The PDK used here is ASAP7 with modified .lib files: the timing, capacitance and power values were changed, while the .lef, .gds and wire RC files are unchanged. All results below are for the modified .lib, and differ from what the original PDK gives.

[src/rtl/multicycle_control_if.sv]
// Bundle of the control unit's opcode/handshake inputs and datapath control outputs.
// master: the control unit; slave: the datapath/memory side.
interface multicycle_control_if #(
    parameter int ALUOP_W = 2,
    parameter int CNT_W   = 32
);
    logic [5:0]         OPcode;
    logic               mem_ready;
    logic               PCWrite;
    logic               PCWriteCond;
    logic               BranchNe;
    logic               IorD;
    logic               MemRead;
    logic               MemWrite;
    logic               IRWrite;
    logic               MemtoReg;
    logic               RegDst;
    logic               RegWrite;
    logic               ALUSrcA;
    logic [1:0]         ALUSrcB;
    logic [ALUOP_W-1:0] ALUOp;
    logic [1:0]         PCSource;
    logic               instr_done;
    logic               illegal_op;
    logic               bus_err;
    logic [CNT_W-1:0]   retired;

    modport master (
        input  OPcode, mem_ready,
        output PCWrite, PCWriteCond, BranchNe, IorD, MemRead, MemWrite, IRWrite,
               MemtoReg, RegDst, RegWrite, ALUSrcA, ALUSrcB, ALUOp, PCSource,
               instr_done, illegal_op, bus_err, retired
    );

    modport slave (
        output OPcode, mem_ready,
        input  PCWrite, PCWriteCond, BranchNe, IorD, MemRead, MemWrite, IRWrite,
               MemtoReg, RegDst, RegWrite, ALUSrcA, ALUSrcB, ALUOp, PCSource,
               instr_done, illegal_op, bus_err, retired
    );
endinterface

[src/rtl/multicycle_control.sv]
// Multi-cycle MIPS control FSM: sequences each instruction, stalls on mem_ready with a
// timeout, flags illegal opcodes and counts retired instructions.
module multicycle_control #(
    parameter int ALUOP_W     = 2,
    parameter int IMM_EN      = 1,
    parameter int MEM_TIMEOUT = 15,
    parameter int CNT_W       = 32
) (
    input  logic                clk,
    input  logic                rst_n,
    multicycle_control_if.master bus
);
    typedef enum logic [3:0] {
        S_FETCH, S_DECODE, S_MEMADR, S_MEMRD, S_MEMWB, S_MEMWR, S_REXEC,
        S_RWB, S_IEXEC, S_IWB, S_BRANCH, S_JUMP, S_HALT
    } state_t;

    localparam logic [5:0] OP_RTYPE = 6'b000000;
    localparam logic [5:0] OP_LW    = 6'b100011;
    localparam logic [5:0] OP_SW    = 6'b101011;
    localparam logic [5:0] OP_BEQ   = 6'b000100;
    localparam logic [5:0] OP_BNE   = 6'b000101;
    localparam logic [5:0] OP_J     = 6'b000010;
    localparam logic [5:0] OP_ADDI  = 6'b001000;
    localparam logic [5:0] OP_ANDI  = 6'b001100;
    localparam logic [5:0] OP_ORI   = 6'b001101;
    localparam logic [5:0] OP_SLTI  = 6'b001010;

    localparam logic [ALUOP_W-1:0] ALU_ADD   = ALUOP_W'(0);
    localparam logic [ALUOP_W-1:0] ALU_SUB   = ALUOP_W'(1);
    localparam logic [ALUOP_W-1:0] ALU_FUNCT = ALUOP_W'(2);
    localparam logic [ALUOP_W-1:0] ALU_IMM   = ALUOP_W'(3);
    localparam logic [7:0]         TMO_LAST  = 8'(MEM_TIMEOUT - 1);

    state_t           state_q, state_d;
    logic [7:0]       tmo_q, tmo_d;
    logic             illegal_q, illegal_d;
    logic             bus_err_q, bus_err_d;
    logic [CNT_W-1:0] retired_q, retired_d;
    logic             mem_wait;
    logic             instr_done;

    always_ff @(posedge clk) begin
        if (!rst_n) begin
            state_q   <= S_FETCH;
            tmo_q     <= '0;
            illegal_q <= 1'b0;
            bus_err_q <= 1'b0;
            retired_q <= '0;
        end else begin
            state_q   <= state_d;
            tmo_q     <= tmo_d;
            illegal_q <= illegal_d;
            bus_err_q <= bus_err_d;
            retired_q <= retired_d;
        end
    end

    assign mem_wait   = ((state_q == S_FETCH) || (state_q == S_MEMRD) || (state_q == S_MEMWR))
                        && !bus.mem_ready;
    assign instr_done = (state_q == S_MEMWB) || (state_q == S_RWB) || (state_q == S_IWB) ||
                        (state_q == S_BRANCH) || (state_q == S_JUMP) ||
                        ((state_q == S_MEMWR) && bus.mem_ready);

    always_comb begin
        state_d   = state_q;
        tmo_d     = '0;
        illegal_d = illegal_q;
        bus_err_d = bus_err_q;
        retired_d = retired_q + CNT_W'(instr_done);
        case (state_q)
            S_FETCH:  if (bus.mem_ready) state_d = S_DECODE;
            S_DECODE: begin
                case (bus.OPcode)
                    OP_RTYPE:      state_d = S_REXEC;
                    OP_LW, OP_SW:  state_d = S_MEMADR;
                    OP_BEQ, OP_BNE: state_d = S_BRANCH;
                    OP_J:          state_d = S_JUMP;
                    OP_ADDI, OP_ANDI, OP_ORI, OP_SLTI: begin
                        if (IMM_EN != 0) begin
                            state_d = S_IEXEC;
                        end else begin
                            state_d   = S_HALT;
                            illegal_d = 1'b1;
                        end
                    end
                    default: begin
                        state_d   = S_HALT;
                        illegal_d = 1'b1;
                    end
                endcase
            end
            // sw differs from lw only in OPcode[3]
            S_MEMADR: state_d = bus.OPcode[3] ? S_MEMWR : S_MEMRD;
            S_MEMRD:  if (bus.mem_ready) state_d = S_MEMWB;
            S_MEMWB:  state_d = S_FETCH;
            S_MEMWR:  if (bus.mem_ready) state_d = S_FETCH;
            S_REXEC:  state_d = S_RWB;
            S_RWB:    state_d = S_FETCH;
            S_IEXEC:  state_d = S_IWB;
            S_IWB:    state_d = S_FETCH;
            S_BRANCH: state_d = S_FETCH;
            S_JUMP:   state_d = S_FETCH;
            default:  state_d = S_HALT;
        endcase
        // Stall watchdog: the counter only survives consecutive waiting cycles.
        if (mem_wait) begin
            if (tmo_q >= TMO_LAST) begin
                state_d   = S_HALT;
                bus_err_d = 1'b1;
            end else begin
                tmo_d = tmo_q + 8'd1;
            end
        end
    end

    always_comb begin
        bus.PCWrite     = 1'b0;
        bus.PCWriteCond = 1'b0;
        bus.BranchNe    = 1'b0;
        bus.IorD        = 1'b0;
        bus.MemRead     = 1'b0;
        bus.MemWrite    = 1'b0;
        bus.IRWrite     = 1'b0;
        bus.MemtoReg    = 1'b0;
        bus.RegDst      = 1'b0;
        bus.RegWrite    = 1'b0;
        bus.ALUSrcA     = 1'b0;
        bus.ALUSrcB     = 2'b00;
        bus.ALUOp       = ALU_ADD;
        bus.PCSource    = 2'b00;
        case (state_q)
            S_FETCH: begin
                bus.MemRead = 1'b1;
                bus.ALUSrcB = 2'b01;
                bus.IRWrite = bus.mem_ready;
                bus.PCWrite = bus.mem_ready;
            end
            S_DECODE: bus.ALUSrcB = 2'b11;
            S_MEMADR: begin
                bus.ALUSrcA = 1'b1;
                bus.ALUSrcB = 2'b10;
            end
            S_MEMRD: begin
                bus.MemRead = 1'b1;
                bus.IorD    = 1'b1;
            end
            S_MEMWB: begin
                bus.RegWrite = 1'b1;
                bus.MemtoReg = 1'b1;
            end
            S_MEMWR: begin
                bus.MemWrite = 1'b1;
                bus.IorD     = 1'b1;
            end
            S_REXEC: begin
                bus.ALUSrcA = 1'b1;
                bus.ALUOp   = ALU_FUNCT;
            end
            S_RWB: begin
                bus.RegWrite = 1'b1;
                bus.RegDst   = 1'b1;
            end
            S_IEXEC: begin
                bus.ALUSrcA = 1'b1;
                bus.ALUSrcB = 2'b10;
                bus.ALUOp   = ALU_IMM;
            end
            S_IWB: bus.RegWrite = 1'b1;
            S_BRANCH: begin
                bus.ALUSrcA     = 1'b1;
                bus.ALUOp       = ALU_SUB;
                bus.PCWriteCond = 1'b1;
                bus.PCSource    = 2'b01;
                bus.BranchNe    = bus.OPcode[0];
            end
            S_JUMP: begin
                bus.PCWrite  = 1'b1;
                bus.PCSource = 2'b10;
            end
            default: ;
        endcase
    end

    assign bus.instr_done = instr_done;
    assign bus.illegal_op = illegal_q;
    assign bus.bus_err    = bus_err_q;
    assign bus.retired    = retired_q;
endmodule

[src/flat_wrapper.sv]
// flat-port wrapper written by rule: the top's interface ports become plain ports
module multicycle_control_flat 
#(
    parameter int ALUOP_W     = 2,
    parameter int IMM_EN      = 1,
    parameter int MEM_TIMEOUT = 15,
    parameter int CNT_W       = 32
)
  (clk, rst_n, bus_OPcode, bus_mem_ready, bus_PCWrite, bus_PCWriteCond, bus_BranchNe, bus_IorD, bus_MemRead, bus_MemWrite, bus_IRWrite, bus_MemtoReg, bus_RegDst, bus_RegWrite, bus_ALUSrcA, bus_ALUSrcB, bus_ALUOp, bus_PCSource, bus_instr_done, bus_illegal_op, bus_bus_err, bus_retired);
  multicycle_control_if #(.ALUOP_W(ALUOP_W), .CNT_W(CNT_W)) bus_i ();
  input  logic clk;
  input  logic rst_n;
  input wire logic [$bits(bus_i.OPcode)-1:0] bus_OPcode;
  input wire logic [$bits(bus_i.mem_ready)-1:0] bus_mem_ready;
  output wire logic [$bits(bus_i.PCWrite)-1:0] bus_PCWrite;
  output wire logic [$bits(bus_i.PCWriteCond)-1:0] bus_PCWriteCond;
  output wire logic [$bits(bus_i.BranchNe)-1:0] bus_BranchNe;
  output wire logic [$bits(bus_i.IorD)-1:0] bus_IorD;
  output wire logic [$bits(bus_i.MemRead)-1:0] bus_MemRead;
  output wire logic [$bits(bus_i.MemWrite)-1:0] bus_MemWrite;
  output wire logic [$bits(bus_i.IRWrite)-1:0] bus_IRWrite;
  output wire logic [$bits(bus_i.MemtoReg)-1:0] bus_MemtoReg;
  output wire logic [$bits(bus_i.RegDst)-1:0] bus_RegDst;
  output wire logic [$bits(bus_i.RegWrite)-1:0] bus_RegWrite;
  output wire logic [$bits(bus_i.ALUSrcA)-1:0] bus_ALUSrcA;
  output wire logic [$bits(bus_i.ALUSrcB)-1:0] bus_ALUSrcB;
  output wire logic [$bits(bus_i.ALUOp)-1:0] bus_ALUOp;
  output wire logic [$bits(bus_i.PCSource)-1:0] bus_PCSource;
  output wire logic [$bits(bus_i.instr_done)-1:0] bus_instr_done;
  output wire logic [$bits(bus_i.illegal_op)-1:0] bus_illegal_op;
  output wire logic [$bits(bus_i.bus_err)-1:0] bus_bus_err;
  output wire logic [$bits(bus_i.retired)-1:0] bus_retired;
  assign bus_i.OPcode = bus_OPcode;
  assign bus_i.mem_ready = bus_mem_ready;
  assign bus_PCWrite = bus_i.PCWrite;
  assign bus_PCWriteCond = bus_i.PCWriteCond;
  assign bus_BranchNe = bus_i.BranchNe;
  assign bus_IorD = bus_i.IorD;
  assign bus_MemRead = bus_i.MemRead;
  assign bus_MemWrite = bus_i.MemWrite;
  assign bus_IRWrite = bus_i.IRWrite;
  assign bus_MemtoReg = bus_i.MemtoReg;
  assign bus_RegDst = bus_i.RegDst;
  assign bus_RegWrite = bus_i.RegWrite;
  assign bus_ALUSrcA = bus_i.ALUSrcA;
  assign bus_ALUSrcB = bus_i.ALUSrcB;
  assign bus_ALUOp = bus_i.ALUOp;
  assign bus_PCSource = bus_i.PCSource;
  assign bus_instr_done = bus_i.instr_done;
  assign bus_illegal_op = bus_i.illegal_op;
  assign bus_bus_err = bus_i.bus_err;
  assign bus_retired = bus_i.retired;
  multicycle_control #(.ALUOP_W(ALUOP_W), .IMM_EN(IMM_EN), .MEM_TIMEOUT(MEM_TIMEOUT), .CNT_W(CNT_W)) u_core (.clk(clk), .rst_n(rst_n), .bus(bus_i));
endmodule
[config.mk]
export PLATFORM = asap7
export DESIGN_NAME = multicycle_control_flat
export DESIGN_NICKNAME = d
export VERILOG_FILES = /design/src/rtl/multicycle_control_if.sv /design/src/rtl/multicycle_control.sv /design/src/flat_wrapper.sv
export SDC_FILE = /design/constraint.sdc
export NUM_CORES = 1
export LEC_CHECK = 0
export ABC_AREA = 0
export CAP_MARGIN = 5
export CORE_UTILIZATION = 57
export CORNER = TC
export CTS_CLUSTER_SIZE = 12
export DETAILED_ROUTE_END_ITERATION = 10
export DONT_BUFFER_PORTS = 1
export PLACE_DENSITY = 0.88
export SETUP_SLACK_MARGIN = 50.0
export SKIP_LAST_GASP = 1
export SLEW_MARGIN = 30
export SYNTH_ARGS = -nofsm -noshare
export SYNTH_HDL_FRONTEND = slang
export SYNTH_SLANG_ARGS = --single-unit
export TC_NLDM_LIB_FILES = /design/modified/asap7sc7p5t_AO_RVT_TT_nldm_211120.lib /design/modified/asap7sc7p5t_INVBUF_RVT_TT_nldm_220122.lib /design/modified/asap7sc7p5t_OA_RVT_TT_nldm_211120.lib /design/modified/asap7sc7p5t_SIMPLE_RVT_TT_nldm_211120.lib /design/modified/asap7sc7p5t_SEQ_RVT_TT_nldm_220123.lib
[constraint.sdc]
# times in ps, capacitances in fF
create_clock -name clk -period 340 [get_ports clk]
set_input_delay 51 -clock clk [delete_from_list [all_inputs] [get_ports clk]]
set_output_delay 51 -clock clk [all_outputs]
set_load 0.5 [all_outputs]
[asap7_excerpts/config.mk]
# Excerpt of asap7/config.mk
# A value set with ?= is a default, which the design's own settings replace.
export DONT_USE_CELLS          = *x1p*_ASAP7* *xp*_ASAP7*
export DONT_USE_CELLS          += SDF* ICG*
export PLACE_DENSITY ?= 0.60
export MIN_ROUTING_LAYER       ?= M2
export MIN_CLK_ROUTING_LAYER   ?= M4
export MAX_ROUTING_LAYER       ?= M7
[asap7_excerpts/tech.lef]
# Excerpt of asap7/lef/asap7_tech_1x_201209.lef
LAYER M1
  TYPE ROUTING ;
  DIRECTION VERTICAL ;
  PITCH 0.036 ;
  WIDTH 0.018 ;
END M1
LAYER M2
  TYPE ROUTING ;
  DIRECTION HORIZONTAL ;
  WIDTH 0.018 ;
  PITCH 0.045 0.036 ;
END M2
LAYER M3
  TYPE ROUTING ;
  DIRECTION VERTICAL ;
  PITCH 0.036 ;
  WIDTH 0.018 ;
END M3
LAYER M4
  TYPE ROUTING ;
  DIRECTION HORIZONTAL ;
  PITCH 0.048 ;
  WIDTH 0.024 ;
END M4
LAYER M5
  TYPE ROUTING ;
  DIRECTION VERTICAL ;
  PITCH 0.048 ;
  WIDTH 0.024 ;
END M5
LAYER M6
  TYPE ROUTING ;
  DIRECTION HORIZONTAL ;
  PITCH 0.064 ;
  WIDTH 0.032 ;
END M6
LAYER M7
  TYPE ROUTING ;
  DIRECTION VERTICAL ;
  PITCH 0.064 ;
  WIDTH 0.032 ;
  TYPE ROUTING ;
  DIRECTION VERTICAL ;
END M7
# Excerpt of asap7/lef/asap7sc7p5t_28_R_1x_220121a.lef
SITE asap7sc7p5t
  CLASS CORE ;
  SIZE 0.054 BY 0.270 ;
END asap7sc7p5t
[asap7_excerpts/setRC.tcl]
# Excerpt of asap7/setRC.tcl
# Resistance in kohm and capacitance in fF, per um of wire. Final timing uses extracted values instead.
set_layer_rc -layer M2 -resistance 4.62311E-02 -capacitance 1.84542E-01
set_layer_rc -layer M3 -resistance 3.63251E-02 -capacitance 1.53955E-01
set_layer_rc -layer M4 -resistance 2.03083E-02 -capacitance 1.89434E-01
set_layer_rc -layer M5 -resistance 1.93005E-02 -capacitance 1.71593E-01
set_layer_rc -layer M6 -resistance 1.18619E-02 -capacitance 1.76146E-01
set_layer_rc -layer M7 -resistance 1.25311E-02 -capacitance 1.47030E-01
set_wire_rc -signal -resistance 3.23151E-02 -capacitance 1.73323E-01
set_wire_rc -clock -resistance 5.13971E-02 -capacitance 1.44549E-01
[asap7_excerpts/modified/cells.lib]
/* Modified .lib (not the original ASAP7 values) */
/* An excerpt, not the whole library; the values are the modified ones that the flow read. Cells:
   for some kinds of gate, the type with the most total area after synthesis of run 1. Some cells of
   the worst setup path after synthesis of run 1 are included. Some of that path's arcs have their
   delay table, with only the index points near the path's slews and loads. Further tables are
   examples, with their first few index points only. All files have the units and conditions of the
   first. Other cells, attributes and tables are omitted. */
/* /design/modified/asap7sc7p5t_AO_RVT_TT_nldm_211120.lib (modified) */
library (asap7sc7p5t_AO_RVT_TT_nldm_211120) {
  delay_model : table_lookup;
  capacitive_load_unit (1,ff);
  leakage_power_unit : "1pW";
  time_unit : "1ps";
  voltage_unit : "1V";
  nom_voltage : 0.7;
  lu_table_template (delay_template_7x7_x1) {
    variable_1 : input_net_transition;
    variable_2 : total_output_net_capacitance;
  }
  cell (AO21x1_ASAP7_75t_R) {
    area : 0.08748;
    leakage_power () {
      value : 208.693;
    }
    pin (Y) {
      direction : output;
      function : "(A1 * A2) + (B)";
    }
    pin (A1) {
      direction : input;
      capacitance : 0.622748;
    }
    pin (A2) {
      direction : input;
      capacitance : 0.638422;
    }
    pin (B) {
      direction : input;
      capacitance : 0.639225;
    }
  }
  cell (AOI21x1_ASAP7_75t_R) {
    area : 0.11664;
    pin (Y) {
      direction : output;
      function : "(!A1 * !B) + (!A2 * !B)";
      timing () {
        related_pin : "A2";
        timing_sense : negative_unate;
        timing_type : combinational;
        cell_rise (delay_template_7x7_x1) {
          index_1 ("10, 20");
          index_2 ("0.36, 0.72");
          values ( \
            "14.0829, 16.0421", \
            "17.2074, 19.4805" \
          );
        }
      }
    }
    pin (A1) {
      direction : input;
      capacitance : 1.24602;
    }
    pin (A2) {
      direction : input;
      capacitance : 1.07888;
    }
    pin (B) {
      direction : input;
      capacitance : 1.27049;
    }
  }
}
/* /design/modified/asap7sc7p5t_INVBUF_RVT_TT_nldm_220122.lib (modified) */
library (asap7sc7p5t_INVBUF_RVT_TT_nldm_211120) {
  lu_table_template (delay_template_7x7_x1) {
    variable_1 : input_net_transition;
    variable_2 : total_output_net_capacitance;
  }
  cell (BUFx2_ASAP7_75t_R) {
    area : 0.0729;
    leakage_power () {
      value : 236.017;
    }
    pin (Y) {
      direction : output;
      function : "A";
    }
    pin (A) {
      direction : input;
      capacitance : 0.475508;
    }
  }
  cell (BUFx6f_ASAP7_75t_R) {
    area : 0.1458;
    pin (Y) {
      direction : output;
      function : "A";
      timing () {
        related_pin : "A";
        timing_sense : positive_unate;
        timing_type : combinational;
        cell_fall (delay_template_7x7_x1) {
          index_1 ("20, 40");
          index_2 ("2.88, 5.76, 11.52");
          values ( \
            "30.4024, 33.5748, 38.9628", \
            "39.0014, 42.3313, 47.9064" \
          );
        }
      }
    }
    pin (A) {
      direction : input;
      capacitance : 1.07055;
    }
  }
  cell (INVx1_ASAP7_75t_R) {
    area : 0.04374;
    leakage_power () {
      value : 83.3888;
    }
    pin (Y) {
      direction : output;
      function : "!A";
      timing () {
        related_pin : "A";
        timing_sense : negative_unate;
        timing_type : combinational;
        cell_rise (delay_template_7x7_x1) {
          index_1 ("5, 10");
          index_2 ("0.72, 1.44");
          values ( \
            "10.7752, 15.3524", \
            "13.571, 18.1208" \
          );
        }
      }
    }
    pin (A) {
      direction : input;
      capacitance : 0.626127;
    }
  }
}
/* /design/modified/asap7sc7p5t_OA_RVT_TT_nldm_211120.lib (modified) */
library (asap7sc7p5t_OA_RVT_TT_nldm_211120) {
  lu_table_template (delay_template_7x7_x1) {
    variable_1 : input_net_transition;
    variable_2 : total_output_net_capacitance;
  }
  cell (OA21x2_ASAP7_75t_R) {
    area : 0.10206;
    leakage_power () {
      value : 254.285;
    }
    pin (Y) {
      direction : output;
      function : "(A1 * B) + (A2 * B)";
      timing () {
        related_pin : "A1";
        timing_sense : positive_unate;
        timing_type : combinational;
        cell_rise (delay_template_7x7_x1) {
          index_1 ("5, 10");
          index_2 ("1.44, 2.88");
          values ( \
            "21.6659, 25.4541", \
            "23.2281, 27.0137" \
          );
        }
      }
    }
    pin (A1) {
      direction : input;
      capacitance : 0.454841;
    }
    pin (A2) {
      direction : input;
      capacitance : 0.479611;
    }
    pin (B) {
      direction : input;
      capacitance : 0.469576;
    }
  }
}
/* /design/modified/asap7sc7p5t_SIMPLE_RVT_TT_nldm_211120.lib (modified) */
library (asap7sc7p5t_SIMPLE_RVT_TT_nldm_211120) {
  lu_table_template (delay_template_7x7_x1) {
    variable_1 : input_net_transition;
    variable_2 : total_output_net_capacitance;
  }
  power_lut_template (power_template_7x7_x1) {
    variable_1 : input_transition_time;
    variable_2 : total_output_net_capacitance;
  }
  cell (AND3x1_ASAP7_75t_R) {
    area : 0.08748;
    leakage_power () {
      value : 126.958;
    }
    pin (Y) {
      direction : output;
      function : "(A * B * C)";
      timing () {
        related_pin : "A";
        timing_sense : positive_unate;
        timing_type : combinational;
        cell_rise (delay_template_7x7_x1) {
          index_1 ("5, 10, 20");
          index_2 ("0.72, 1.44, 2.88");
          values ( \
            "24.3126, 28.511, 35.6912", \
            "25.7509, 30.0019, 37.0995", \
            "28.9323, 33.061, 40.2286" \
          );
        }
      }
      internal_power () {
        related_pin : "C";
        rise_power (power_template_7x7_x1) {
          index_1 ("5, 10, 20");
          index_2 ("0.72, 1.44, 2.88");
          values ( \
            "0.0961498, 0.100344, 0.104852", \
            "0.092988, 0.09699, 0.101525", \
            "0.0883267, 0.0919577, 0.0942104" \
          );
        }
      }
    }
    pin (A) {
      direction : input;
      capacitance : 0.55437;
    }
    pin (B) {
      direction : input;
      capacitance : 0.519834;
    }
    pin (C) {
      direction : input;
      capacitance : 0.519153;
    }
  }
  cell (NAND2x1_ASAP7_75t_R) {
    area : 0.08748;
    leakage_power () {
      value : 85.7614;
    }
    pin (Y) {
      direction : output;
      function : "(!A) + (!B)";
      timing () {
        related_pin : "A";
        timing_sense : negative_unate;
        timing_type : combinational;
        cell_rise (delay_template_7x7_x1) {
          index_1 ("5, 10");
          index_2 ("0.72, 1.44, 2.88");
          values ( \
            "16.4996, 21.2127, 30.4053", \
            "19.2271, 24.0949, 33.2568" \
          );
        }
      }
    }
    pin (A) {
      direction : input;
      capacitance : 0.802048;
    }
    pin (B) {
      direction : input;
      capacitance : 0.802168;
    }
  }
  cell (NOR3x1_ASAP7_75t_R) {
    area : 0.16038;
    leakage_power () {
      value : 165.824;
    }
    pin (Y) {
      direction : output;
      function : "(!A * !B * !C)";
      timing () {
        related_pin : "A";
        timing_sense : negative_unate;
        timing_type : combinational;
        cell_rise (delay_template_7x7_x1) {
          index_1 ("5, 10, 20");
          index_2 ("0.72, 1.44");
          values ( \
            "11.7291, 15.5534", \
            "13.4529, 17.3833", \
            "16.5208, 21.0408" \
          );
        }
      }
    }
    pin (A) {
      direction : input;
      capacitance : 1.03951;
    }
    pin (B) {
      direction : input;
      capacitance : 1.00979;
    }
    pin (C) {
      direction : input;
      capacitance : 0.975808;
    }
  }
  cell (OR3x1_ASAP7_75t_R) {
    area : 0.08748;
    leakage_power () {
      value : 111.629;
    }
    pin (Y) {
      direction : output;
      function : "(A) + (B) + (C)";
      timing () {
        related_pin : "A";
        timing_sense : positive_unate;
        timing_type : combinational;
        cell_fall (delay_template_7x7_x1) {
          index_1 ("20, 40, 80");
          index_2 ("1.44, 2.88, 5.76");
          values ( \
            "35.9023, 42.2892, 53.4231", \
            "41.8999, 48.3558, 59.4596", \
            "50.8157, 57.4542, 68.973" \
          );
        }
      }
      internal_power () {
        related_pin : "C";
        rise_power (power_template_7x7_x1) {
          index_1 ("5, 10");
          index_2 ("0.72, 1.44");
          values ( \
            "0.0782447, 0.0815184", \
            "0.0753598, 0.0785727" \
          );
        }
      }
    }
    pin (A) {
      direction : input;
      capacitance : 0.579679;
    }
    pin (B) {
      direction : input;
      capacitance : 0.542001;
    }
    pin (C) {
      direction : input;
      capacitance : 0.542281;
    }
  }
  cell (OR5x1_ASAP7_75t_R) {
    area : 0.11664;
    pin (Y) {
      direction : output;
      function : "(A) + (B) + (C) + (D) + (E)";
      timing () {
        related_pin : "C";
        timing_sense : positive_unate;
        timing_type : combinational;
        cell_fall (delay_template_7x7_x1) {
          index_1 ("10, 20, 40");
          index_2 ("0.72, 1.44, 2.88");
          values ( \
            "47.6622, 52.5468, 60.3986", \
            "49.8547, 54.7547, 62.6148", \
            "54.0242, 58.9502, 66.7857" \
          );
        }
      }
    }
    pin (A) {
      direction : input;
      capacitance : 0.506328;
    }
    pin (B) {
      direction : input;
      capacitance : 0.460274;
    }
    pin (C) {
      direction : input;
      capacitance : 0.458646;
    }
    pin (D) {
      direction : input;
      capacitance : 0.459263;
    }
    pin (E) {
      direction : input;
      capacitance : 0.495825;
    }
  }
  cell (TIELOx1_ASAP7_75t_R) {
    area : 0.04374;
    leakage_power () {
      value : 2.31783;
    }
    pin (L) {
      direction : output;
      function : "0";
    }
  }
  cell (XOR2x2_ASAP7_75t_R) {
    area : 0.16038;
    leakage_power () {
      value : 287.154;
    }
    pin (Y) {
      direction : output;
      function : "(A * !B) + (!A * B)";
      timing () {
        related_pin : "A";
        timing_sense : positive_unate;
        timing_type : combinational;
        when : "!B";
        cell_rise (delay_template_7x7_x1) {
          index_1 ("5, 10, 20");
          index_2 ("1.44, 2.88, 5.76");
          values ( \
            "32.2523, 37.7221, 47.0965", \
            "33.9412, 39.4073, 48.7816", \
            "37.0729, 42.5136, 51.8551" \
          );
        }
      }
    }
    pin (A) {
      direction : input;
      capacitance : 0.90242;
    }
    pin (B) {
      direction : input;
      capacitance : 0.95259;
    }
  }
}
/* /design/modified/asap7sc7p5t_SEQ_RVT_TT_nldm_220123.lib (modified) */
library (asap7sc7p5t_SEQ_RVT_TT_nldm_220123) {
  lu_table_template (delay_template_7x7) {
    variable_1 : input_net_transition;
    variable_2 : total_output_net_capacitance;
  }
  power_lut_template (passive_power_template_7x1) {
    variable_1 : input_transition_time;
  }
  cell (DFFHQNx1_ASAP7_75t_R) {
    area : 0.2916;
    leakage_power () {
      value : 351.498;
    }
    pin (QN) {
      direction : output;
      function : "IQN";
      timing () {
        related_pin : "CLK";
        timing_sense : non_unate;
        timing_type : rising_edge;
        cell_fall (delay_template_7x7) {
          index_1 ("5, 10");
          index_2 ("1.44, 2.88, 5.76");
          values ( \
            "72.9059, 84.8807, 102.775", \
            "75.4078, 87.3837, 105.278" \
          );
        }
      }
    }
    pin (CLK) {
      direction : input;
      capacitance : 0.422515;
      internal_power () {
        when : "(!D * !QN)";
        fall_power (passive_power_template_7x1) {
          index_1 ("5, 10");
          values ( \
            "0.367256, 0.365059" \
          );
        }
      }
    }
    pin (D) {
      direction : input;
      capacitance : 0.497352;
    }
    ff (IQN,IQNN) {
      clocked_on : "CLK";
      next_state : "!D";
    }
  }
}
# results with the modified .lib
# == Cells and area after synthesis of run 1, for the excerpt's cell types ==
# synth_cell_usage
lib_cell,count,total_area_um2
DFFHQNx1,46,13.414
AND3x1,40,3.499
OR3x1,29,2.537
OA21x2,23,2.347
INVx1,48,2.100
AO21x1,14,1.225
OR5x1,10,1.166
BUFx2,15,1.094
NAND2x1,10,0.875
NOR3x1,5,0.802
XOR2x2,5,0.802
AOI21x1,5,0.583
BUFx6f,4,0.583
TIELOx1,1,0.044
types not in the excerpt (22),85,9.535
all cells,340,40.605

# == Cell delays on the worst setup path before layout of run 1 ==
# OpenSTA, ideal clock, no wires.
# synth_launch
kind,register to register
launch_clk_at_ps,0.0
# synth_path_arcs
lib_cell,pins,edges,input_transition_ps,load_fF,cell_delay_ps
DFFHQNx1,CLK -> QN,rise -> fall,0.0,4.11,90.0
OR3x1,A -> Y,fall -> fall,61.5,3.29,54.8
OR5x1,C -> Y,fall -> fall,32.1,2.08,60.8
OR3x2,C -> Y,fall -> fall,28.3,4.30,51.0
BUFx6f,A -> Y,fall -> fall,26.4,4.83,35.3
OR3x1,B -> Y,fall -> fall,15.2,1.08,34.1
AOI21x1,A2 -> Y,fall -> rise,16.1,0.50,16.8
# synth_capture
t_arrival_ps,342.9
t_required_ps,313.0
slack_ps,-29.9

# results with the modified .lib
==> results of run 1 <==
through the flow:
stage | hold slack (ps) | cells
final | 2.00 | 482
after global routing | 0.203 | 482
after CTS | 0.786 | 470
after detailed placement | 53.3 | 429
after global placement | 52.9 | 429
after floorplan | 81.2 | 343
Yosys cell counts, types with 2 or more instances:
| master | n |
|---|---|
| INVx1 | 48 |
| DFFHQNx1 | 46 |
| AND3x1 | 40 |
| OR3x1 | 29 |
| OA21x2 | 23 |
| AND2x2 | 16 |
| BUFx2 | 15 |
| OR4x1 | 15 |
| AO21x1 | 14 |
| NAND2x1 | 10 |
| OR5x1 | 10 |
| NOR2x1 | 8 |
| OAI21x1 | 8 |
| OR2x2 | 7 |
| AOI21x1 | 5 |
| NOR3x1 | 5 |
| XOR2x2 | 5 |
| BUFx3 | 4 |
| BUFx6f | 4 |
| OA211x2 | 4 |
| AND4x1 | 3 |
| AO31x2 | 3 |
| XNOR2x2 | 3 |
| AO32x1 | 2 |
| XNOR2x1 | 2 |
final timing paths:
path	start	end
max	u_core.state_q[3]	bus_RegWrite
min reg2reg	u_core.tmo_q[0]	u_core.tmo_q[2]
min	bus_OPcode[1]	u_core.state_q[2]
max reg2reg	u_core.state_q[3]	u_core.bus.retired[12]
worst max-delay path, delay by kind of cell (launching register included):
family	cells	cell delay, ps
AOI/OAI and AO/OA	2	73
buffers and inverters	3	88
DFF	1	96
and+or+nand+nor	1	25
layer usage:
layer,GRT usage (%),vias to the layer above
M1,-,1325
M2,20.1,1866
M3,22.2,242
M4,3.20,45
M5,2.48,0
M6,0,0
M7,0,-
what timing repair did:
item	CTS	global route
setup endpoints to repair	72	83
gates resized for setup	44	21
setup buffers	30	11
cloned	1	0
pin swaps	24	11
hold endpoints to repair	42	1
hold buffers	2	1
kinds of logic (layout without fill, tap and decap cells):
group                     Yosys count  after routing  synth area share, %
xor gates and xnor gates           10             10                 4.02
AOI/OAI and AO/OA                  62             62                 17.2
other                               1              4                0.108
and+or+nand+nor                   148            148                 35.0
buffers and inverters              73            152                 10.6
DFF                                46             46                 33.0
power breakdown:
group          internal, W  leakage (nW)  switching, W
Clock            0.0000149          1.01     0.0000512
Combinational     0.000134          73.0      0.000115
Sequential        0.000111          15.6    0.00000491
final cells by class:
| cell class | instances | area share (%) |
|---|---|---|
| clock inverter | 3 | 0.450 |
| tie | 4 | 0.337 |
| multi-input combinational | 220 | 45.1 |
| sequential | 46 | 25.9 |
| inverter | 49 | 5.15 |
| clock buffer | 5 | 0.703 |
| timing repair buffer | 95 | 19.0 |
| tap | 60 | 3.37 |
registers in the layout, indices dropped and copies added (netlist names):
name                   count
u_core.bus.retired        32
u_core.tmo_q               8
u_core.state_q             4
u_core.bus.bus_err         1
u_core.bus.illegal_op      1
cells in the final DEF (no fill, tap or decap), types with 4 or more instances in the layout:
cell and instances:
BUFx6f 21, OR2x2 7, INVx1 29, OR3x1 29, DFFHQNx1 45, OR4x1 15, AND3x1 38, XOR2x2 5
NOR3x1 4, OR5x1 9, BUFx3 68, NOR2x1 8, NAND2x1 10, AO21x1 14, OA21x2 23, AOI21x1 5
OA211x2 4, OAI21x1 8, INVx2 12, BUFx2 8, AND2x2 12, INVx3 6, AND2x4 4, INVx5 4
TIELOx1 4
==> impl_metrics.py, run 1 <==
metrics = {
    "worst_hold_path": {
        "hp-class": "input port to flip-flop",
        "hold_path_depth": 3,
    },
    "clocking": {
        "cts_sinks": 46,
        "clock_latency_ps": 85,
        "clk_pin_slew_ps": 54,
        "cts_made_buffers": 5,
        "clockBufferDepth": 2,
        "clock-root-buffer": "BUFx2",
        "cts_tree": "built",
        "h-tree-depth": 2,
    },
    "finish": {
        "seq_area_um2": 13.4,
        "nNetsFinal": 430,
        "num-fill-cells": 289,
        "design_area_um2": 51.8,
        "area_delta_synth_final_pct": 27.7,
        "antenna_cells": 0,
        "multi_input_area_um2": 23.4,
        "drive_above_1_share_pct": 46.2,
        "final_util_pct": 76.5,
    },
    "worst_setup_path": {
        "cp-end-kind": "output pin",
        "crit_slowest_cell": "DFFHQNx1",
        "crit_arrival_ps": 363,
        "worstPathRequired_ps": 289,
        "reg2reg_setup_slack_ps": -57,
        "cp_common_cell": "AO21x1",
        "crit_type": "flip-flop to output pin",
        "crit_path_cell_trace": "BUFx3 -> BUFx6f -> INVx5 -> AND2x2 -> AO21x1 -> AO21x1",
        "startpoint_type": "flip-flop",
        "reg2reg_depth": 8,
        "max_stage_delay_ps": 96,
        "critPathMaxFanout": 5,
    },
    "power_and_ir_drop": {
        "peakVddDrop_mv": 2.83,
        "leakagePower_nw": 89.6,
        "powerDensity_nw_per_um2": 8300,
        "finalPower_w": 0.000431,
    },
    "synthesis": {
        "yosysUniqueCellTypes": 36,
        "postSynthAreaPerCell_um2": 0.119,
        "synth_warnings": 1,
        "synth-seq-area-share_pct": 33.0,
        "synth-async-reset-ratio_pct": 0,
        "synth_top_area_cell": "DFFHQNx1",
        "synth_top_area_share_pct": 33.0,
        "synthCells": 340,
        "yosys-top-cells-area": "DFFHQNx1 33%, AND3x1 8.6%, OR3x1 6.2%, OA21x2 5.8%, INVx1 5.2%",
        "synth_area_um2": 40.6,
        "ys_seq_elements": 46,
        "synthFlopType": "DFFHQNx1",
    },
    "run_status": {
        "status": "complete, but fails checks",
        "violations": "setup timing",
    },
    "route": {
        "vias": 3478,
        "first_pass_iters": 3,
        "route.m3.wl_um": 499,
        "m4_length_um": 94,
        "remaining_drc_errors": 0,
        "routedWlPerCell_um": 1.96,
        "drt-total-wl_um": 945,
        "drt-vias-per-instance": 7.22,
        "wl_m2_um": 318,
        "drtAntennaViolNets": 0,
        "dr.max_layer_used": "M5",
        "drt_iter0_drc": 69,
    },
    "sta": {
        "setup_tns_ps": -2469,
        "worstMarginPinSlew_ps": 176,
        "slew_headroom_pct": 45.1,
        "period_share_pct": 122,
        "rsz0062_at_grt": "true",
        "hold_viol_final": 0,
        "setup_viol": 59,
        "clock_skew_ps": 10.7,
        "slew_viol_final": 0,
        "fmax_mhz": 2410,
        "layout_setup_ws_ps": -74.1,
        "post-route-min-period_ps": 414,
    },
    "job": {
        "drv_cap": 0,
    },
    "die": {
        "core_area_um2": 67.8,
        "row_count": 30,
        "die_area_um2": 109,
        "ioPinCount": 61,
        "die_x_um": 10.4,
        "initial_core_util_pct": 59.9,
        "die_h_um": 10.4,
    },
    "place": {
        "gp_congestion": 0.528,
        "place_area_um2": 45.3,
        "hpwl_um": 599,
        "place_ws_ps": -31.6,
        "io_buffer_count": 0,
    },
    "global_route": {
        "grt_pass1_vias": 3105,
        "grt_overflow": 0,
        "grt_max_degree": 38,
        "grt.total_usage_pct": 9.96,
        "grt_pass1_wl_mm": 1.43,
    },
}
(Power assumes the default switching activity.)
==> run 2: changes to the inputs <==
--- a/config.mk
+++ b/config.mk
@@ -5,7 +5,7 @@
 export SDC_FILE = /design/constraint.sdc
 export NUM_CORES = 1
 export LEC_CHECK = 0
-export ABC_AREA = 0
+export ABC_AREA = 1
 export CAP_MARGIN = 5
 export CORE_UTILIZATION = 57
 export CORNER = TC
# results with the modified .lib
==> impl_metrics.py, run 2 <==
metrics = {
    "sta": {
        "slew_viol_final": 0,
        "post-route-min-period_ps": 440,
        "rsz0062_at_grt": "true",
        "clock_skew_ps": 8.48,
        "layout_setup_ws_ps": -99.9,
        "setup_viol": 58,
        "worstMarginPinSlew_ps": 79.5,
        "hold_viol_final": 37,
        "period_share_pct": 129,
        "fmax_mhz": 2270,
        "worst_hold_slack_ps": -51.0,
        "slew_headroom_pct": 75.2,
    },
    "finish": {
        "largest_reg_flops": 32,
        "num-fill-cells": 304,
        "seq_area_um2": 13.4,
        "drive_above_1_share_pct": 43.5,
        "stdcell_count": 533,
        "mostFrequentLayoutCell": "BUFx3",
        "antenna_cells": 0,
        "layout_common_cells": "60 x BUFx3, 46 x DFFHQNx1, 42 x INVx1",
        "multi_input_area_um2": 26.5,
        "nNetsFinal": 479,
        "area_delta_synth_final_pct": 29.0,
    },
    "route": {
        "m4_length_um": 119,
        "drtAntennaViolNets": 0,
        "wl_m2_um": 324,
        "routedWlPerCell_um": 1.89,
        "vias": 3584,
        "drt-vias-per-instance": 6.72,
        "first_pass_iters": 4,
        "drt-total-wl_mm": 1.01,
        "route.m3.wl_um": 524,
        "remaining_drc_errors": 0,
        "drt_iter0_drc": 97,
    },
    "clocking": {
        "ctsHoldBuffers": 3,
        "clock_latency_ps": 84,
        "cts_sinks": 46,
        "h-tree-depth": 2,
        "cts_tree": "built",
        "clk_pin_slew_ps": 56,
        "clockBufferDepth": 2,
        "clock-root-buffer": "BUFx2",
        "cts_made_buffers": 5,
    },
    "synthesis": {
        "ys_seq_elements": 46,
        "ys_top_cells_by_count": "66 x INVx1, 46 x DFFHQNx1, 45 x AND3x1",
        "yosys-top-cells-area": "DFFHQNx1 31%, AND3x1 9.2%, NOR2x1 8.8%, OAI21x1 8.2%, AND2x2 6.7%",
        "synth_top_area_share_pct": 31.3,
        "synth-seq-area-share_pct": 31.3,
        "synth_warnings": 1,
        "synthCells": 388,
        "synthFlopType": "DFFHQNx1",
        "synth_area_um2": 42.8,
        "yosysUniqueCellTypes": 30,
        "postSynthAreaPerCell_um2": 0.110,
        "synth_top_area_cell": "DFFHQNx1",
        "synth-async-reset-ratio_pct": 0,
        "synth_most_common_cell": "INVx1",
    },
    "die": {
        "die_area_um2": 114,
        "die_x_um": 10.7,
        "initial_core_util_pct": 59.2,
        "core_area_um2": 72.3,
        "die_h_um": 10.7,
        "row_count": 31,
        "ioPinCount": 61,
    },
    "run_status": {
        "status": "complete, but fails checks",
        "violations": "hold timing, setup timing",
    },
    "global_route": {
        "grt_pass1_wl_mm": 1.56,
        "grt_pass1_vias": 3376,
        "grt.total_usage_pct": 10.6,
        "grt_overflow": 0,
        "grt_max_degree": 38,
    },
    "place": {
        "io_buffer_count": 0,
        "hpwl_um": 677,
        "place_inst": 497,
        "gp_congestion": 0.559,
    },
    "worst_setup_path": {
        "crit_slowest_cell": "DFFHQNx1",
        "cp_num_buf_inv": 5,
        "crit_path_cell_trace": "INVx4 -> NOR2x2 -> INVx2 -> OAI21x1 -> BUFx3 -> OAI21x1 -> BUFx6f -> NOR2x2 -> BUFx6f -> AND3x4 -> NOR2x1 -> OA21x2",
        "cp_top_family": "buffers and inverters",
        "reg2reg_from": "u_core.state_q[1]",
        "setup.worst_path.start": "u_core.state_q[1]",
        "crit_arrival_ps": 510,
        "critPathMaxFanout": 7,
        "max_stage_delay_ps": 117,
        "startpoint_type": "flip-flop",
        "worstPathRequired_ps": 410,
        "crit_type": "flip-flop to flip-flop",
        "cp-end-kind": "flip-flop",
    },
    "power_and_ir_drop": {
        "peakVddDrop_mv": 2.50,
        "leakagePower_nw": 91.5,
        "powerDensity_nw_per_um2": 7090,
    },
    "job": {
        "drv_cap": 0,
    },
    "worst_hold_path": {
        "hp-start": "rst_n",
        "hp-class": "input port to flip-flop",
    },
}
==> run 2: cell count changes after synthesis, sizes merged, moves of 6 or more <==
cell   change
NOR2      +41
INV       +29
OR3       -24
NAND2     +23
OAI21     +22
AND2      +17
OR4       -14
BUF       -12
OA21      -12
OR5        -9
OR2        -6
==> run 2: path summary, 6_finish.rpt <==
| kind | end | slack (ps) | cells after the start |
|---|---|---|---|
| worst max-delay path | u_core.bus.retired[11] | -100 | 12 |
| worst max register to register | u_core.bus.retired[11] | -100 | 12 |
| worst min register to register | u_core.bus.bus_err | 93 | 2 |
| worst min-delay path | u_core.bus.bus_err | -51 | 1 |
==> run 2: kinds of logic after synthesis <==
group	after synthesis	share of synthesized area (%)
simple gates	190	41.9
flops	46	31.3
other cells	1	0.102
buf+inv	90	11.1
compound gates	61	15.5
==> run 2: routing by layer <==
metal  vias up  track usage (%)  part of all wire [%]
M7           -                0                     0
M6           0                0                     0
M5           0             2.63                   4.1
M4          49             4.36                    12
M3         264             23.2                    52
M2        1882             21.1                    32
M1        1389                -                     -
==> run 2: worst register-to-register path, delay by kind of cell (launching register included) <==
family	cells	stage delay [ps]
AND/OR/NAND/NOR	4	92
buffers and inverters	5	159
flip-flops	1	117
AO/OA/AOI/OAI	3	61
==> run 2: power by group <==
part | total, W | internal (W) | leakage (nW) | switching [W]
combinational | 0.000203 | 0.000105 | 74.9 | 0.0000979
clock | 0.0000686 | 0.0000179 | 1.08 | 0.0000507
sequential | 0.000120 | 0.000112 | 15.5 | 0.00000784
total | 0.000392 | 0.000235 | 91.5 | 0.000156
==> run 2: stage by stage <==
step | utilization, % | instance area [µm²] | TNS, ps | worst slack [ps] | total power [W]
detailed placement | 67.5 | 48.8 | -1497 | -61.2 | 0.000268
global route | 76.3 | 55.2 | -4095 | -110 | 0.000405
CTS | 73.5 | 53.2 | -2955 | -85.9 | 0.000375
global placement | 67.5 | 48.8 | -1174 | -50.0 | 0.000266
floorplan | - | 43.0 | -1475 | -66.7 | 0.000229
finish | 76.3 | 55.2 | -3512 | -99.9 | 0.000392
==> run 2: layout make-up <==
type                            instances  share of cell area, %
Clock buffer                            6                  0.872
Timing Repair Buffer                   84                   15.4
Clock inverter                          2                  0.264
Inverter                               78                   7.61
Sequential cell                        46                   24.3
Tie cell                                4                  0.317
Multi-Input combinational cell        251                   48.0
Tap cell                               62                   3.28
==> run 2: timing repair <==
item / 4_1_cts / 5_1_grt
endpoints found under the hold margin: 39 / 38
cloned: 1 / 0
endpoints found under the setup margin: 69 / 85
setup buffers: 14 / 10
gates resized for setup: 52 / 33
pin swaps: 18 / 14
==> run 3: changes to the inputs <==
--- a/config.mk
+++ b/config.mk
@@ -7,12 +7,12 @@
 export LEC_CHECK = 0
 export ABC_AREA = 1
 export CAP_MARGIN = 5
-export CORE_UTILIZATION = 57
+export CORE_UTILIZATION = 35
 export CORNER = TC
 export CTS_CLUSTER_SIZE = 12
 export DETAILED_ROUTE_END_ITERATION = 10
 export DONT_BUFFER_PORTS = 1
-export PLACE_DENSITY = 0.88
+export PLACE_DENSITY = 0.63
 export SETUP_SLACK_MARGIN = 50.0
 export SKIP_LAST_GASP = 1
 export SLEW_MARGIN = 30
# results with the modified .lib
==> impl_metrics.py, run 3 (same netlist as run 2, synthesis figures left out) <==
metrics = {
    "run_status": {
        "status": "complete, but fails checks",
        "violations": "setup timing",
    },
    "power_and_ir_drop": {
        "netSwitchingFraction_pct": 37.7,
        "intPower_w": 0.000268,
        "powerDensity_nw_per_um2": 7560,
        "leakagePower_nw": 95.8,
        "clockPowerShare_pct": 16.4,
        "p_sw_w": 0.000162,
        "peakVddDrop_mv": 3.26,
        "power_frac_comb_pct": 55.6,
        "pwr-share-seq_pct": 27.9,
        "finalPower_w": 0.000431,
    },
    "clocking": {
        "h-tree-depth": 2,
        "cts_tree": "built",
        "clock_latency_ps": 84,
        "cts_sinks": 46,
        "clk_pin_slew_ps": 32,
        "cts_made_buffers": 5,
        "clockBufferDepth": 2,
        "clock-root-buffer": "BUFx4",
    },
    "finish": {
        "layout_common_cells": "70 x BUFx3, 46 x INVx1, 45 x DFFHQNx1",
        "antenna_cells": 0,
        "drive_above_1_share_pct": 44.2,
        "mostFrequentLayoutCell": "BUFx3",
        "final_util_pct": 47.9,
        "largest_reg_flops": 32,
        "area_delta_synth_final_pct": 33.2,
        "nNetsFinal": 494,
    },
    "route": {
        "wl_m2_um": 357,
        "drtAntennaViolNets": 0,
        "m4_length_um": 118,
        "vias": 3452,
        "dr.max_layer_used": "M5",
        "drt-vias-per-instance": 6.12,
        "remaining_drc_errors": 0,
        "first_pass_iters": 4,
        "routedWlPerCell_um": 1.76,
        "drt_iter0_drc": 48,
        "route.m3.wl_um": 492,
        "drt-total-wl_um": 993,
    },
    "worst_setup_path": {
        "max_stage_delay_ps": 100,
        "crit_path_cell_trace": "BUFx6f -> NOR2x2 -> OAI21x1 -> OAI21x1 -> BUFx3 -> NOR2x2 -> BUFx6f -> INVx3",
        "crit_slowest_cell": "DFFHQNx2",
        "reg2reg_setup_slack_ps": -78,
        "crit_arrival_ps": 368,
        "crit_type": "flip-flop to output pin",
        "worstPathRequired_ps": 289,
        "startpoint_type": "flip-flop",
        "critPathMaxFanout": 3,
        "cp_num_buf_inv": 4,
        "cp_top_family": "buffers and inverters",
        "cp-end-kind": "output pin",
    },
    "sta": {
        "post-route-min-period_ps": 419,
        "rsz0062_at_grt": "true",
        "setup_viol": 58,
        "clock_skew_ps": 5.06,
        "period_share_pct": 123,
        "setup_tns_ps": -3297,
        "worstMarginPinSlew_ps": 162,
        "slew_viol_final": 0,
        "slew_headroom_pct": 49.4,
        "layout_setup_ws_ps": -79.4,
        "hold_viol_final": 0,
        "fmax_mhz": 2380,
    },
    "die": {
        "initial_core_util_pct": 36.0,
        "die_x_um": 13.1,
        "row_count": 40,
        "ioPinCount": 61,
        "core_area_um2": 119,
        "die_area_um2": 171,
        "die_h_um": 13.1,
    },
    "place": {
        "gp_congestion": 0.531,
        "io_buffer_count": 0,
        "hpwl_um": 738,
        "place_ws_ps": -69.5,
    },
    "global_route": {
        "grt.total_usage_pct": 7.15,
        "grt_max_degree": 35,
        "grt_overflow": 0,
        "grt_pass1_wl_mm": 1.56,
        "grt_pass1_vias": 3342,
    },
    "worst_hold_path": {
        "hp-class": "input port to flip-flop",
    },
    "job": {
        "drv_cap": 0,
    },
}
[run 3: cell types whose count changed in the layout (fill, tap and decap cells not counted), sizes merged]
cell	before	now
BUF	90	105
INV	80	78
[run 3: area by class of cell]
cell class | instances | area, µm²
clock buffer | 6 | 0.627
fill | 616 | 62.0
inverter | 78 | 4.14
multi-input combinational | 251 | 26.2
sequential | 46 | 13.4
tap | 80 | 2.33
tie | 4 | 0.175
timing repair buffer | 99 | 10.1
[run 3: what timing repair did]
action,CTS,global route
setup buffers,23,13
gates resized for setup,48,35
hold endpoints to repair,34,0
setup endpoints to repair,67,76
pin swaps,18,24
hold buffers,4,0
[run 3: power groups by stage]
stage	Combinational [W]	Sequential [W]	Clock [W]
floorplan	0.000104	0.000126	0
global placement	0.000149	0.000126	0
detailed placement	0.000149	0.000126	0
CTS	0.000204	0.000121	0.0000726
global route	0.000250	0.000121	0.0000770
finish	0.000240	0.000120	0.0000708
[run 3: routing by layer]
| metal | global-route usage (%) | vias up |
|---|---|---|
| M5 | 1.38 | 0 |
| M4 | 3.81 | 34 |
| M6 | 0 | 0 |
| M7 | 0 | - |
| M3 | 14.8 | 165 |
| M1 | - | 1416 |
| M2 | 14.8 | 1837 |
[run 3: worst paths after layout]
check,end,start,cells past startpoint
worst max register to register,u_core.bus.retired[28],u_core.state_q[3],11
worst min register to register,u_core.bus.bus_err,u_core.bus.bus_err,2
worst max-delay path,bus_instr_done,u_core.state_q[2],8
worst min-delay path,u_core.state_q[0],bus_OPcode[0],3
[run 3: tightest hold or removal path, cell delays in order]
cell,delay (ps)
INVx1,10
AND4x1,20
OA211x2,31
[run 3: stage by stage]
stage	cell area, µm²	hold slack, ps	instances
2_1_floorplan	43.0	82.4	391
3_3_place_gp	49.5	55.1	518
3_5_place_dp	49.5	55.3	518
4_1_cts	54.8	2.30	551
5_1_grt	57.0	1.11	564
6_report	57.0	4.39	564
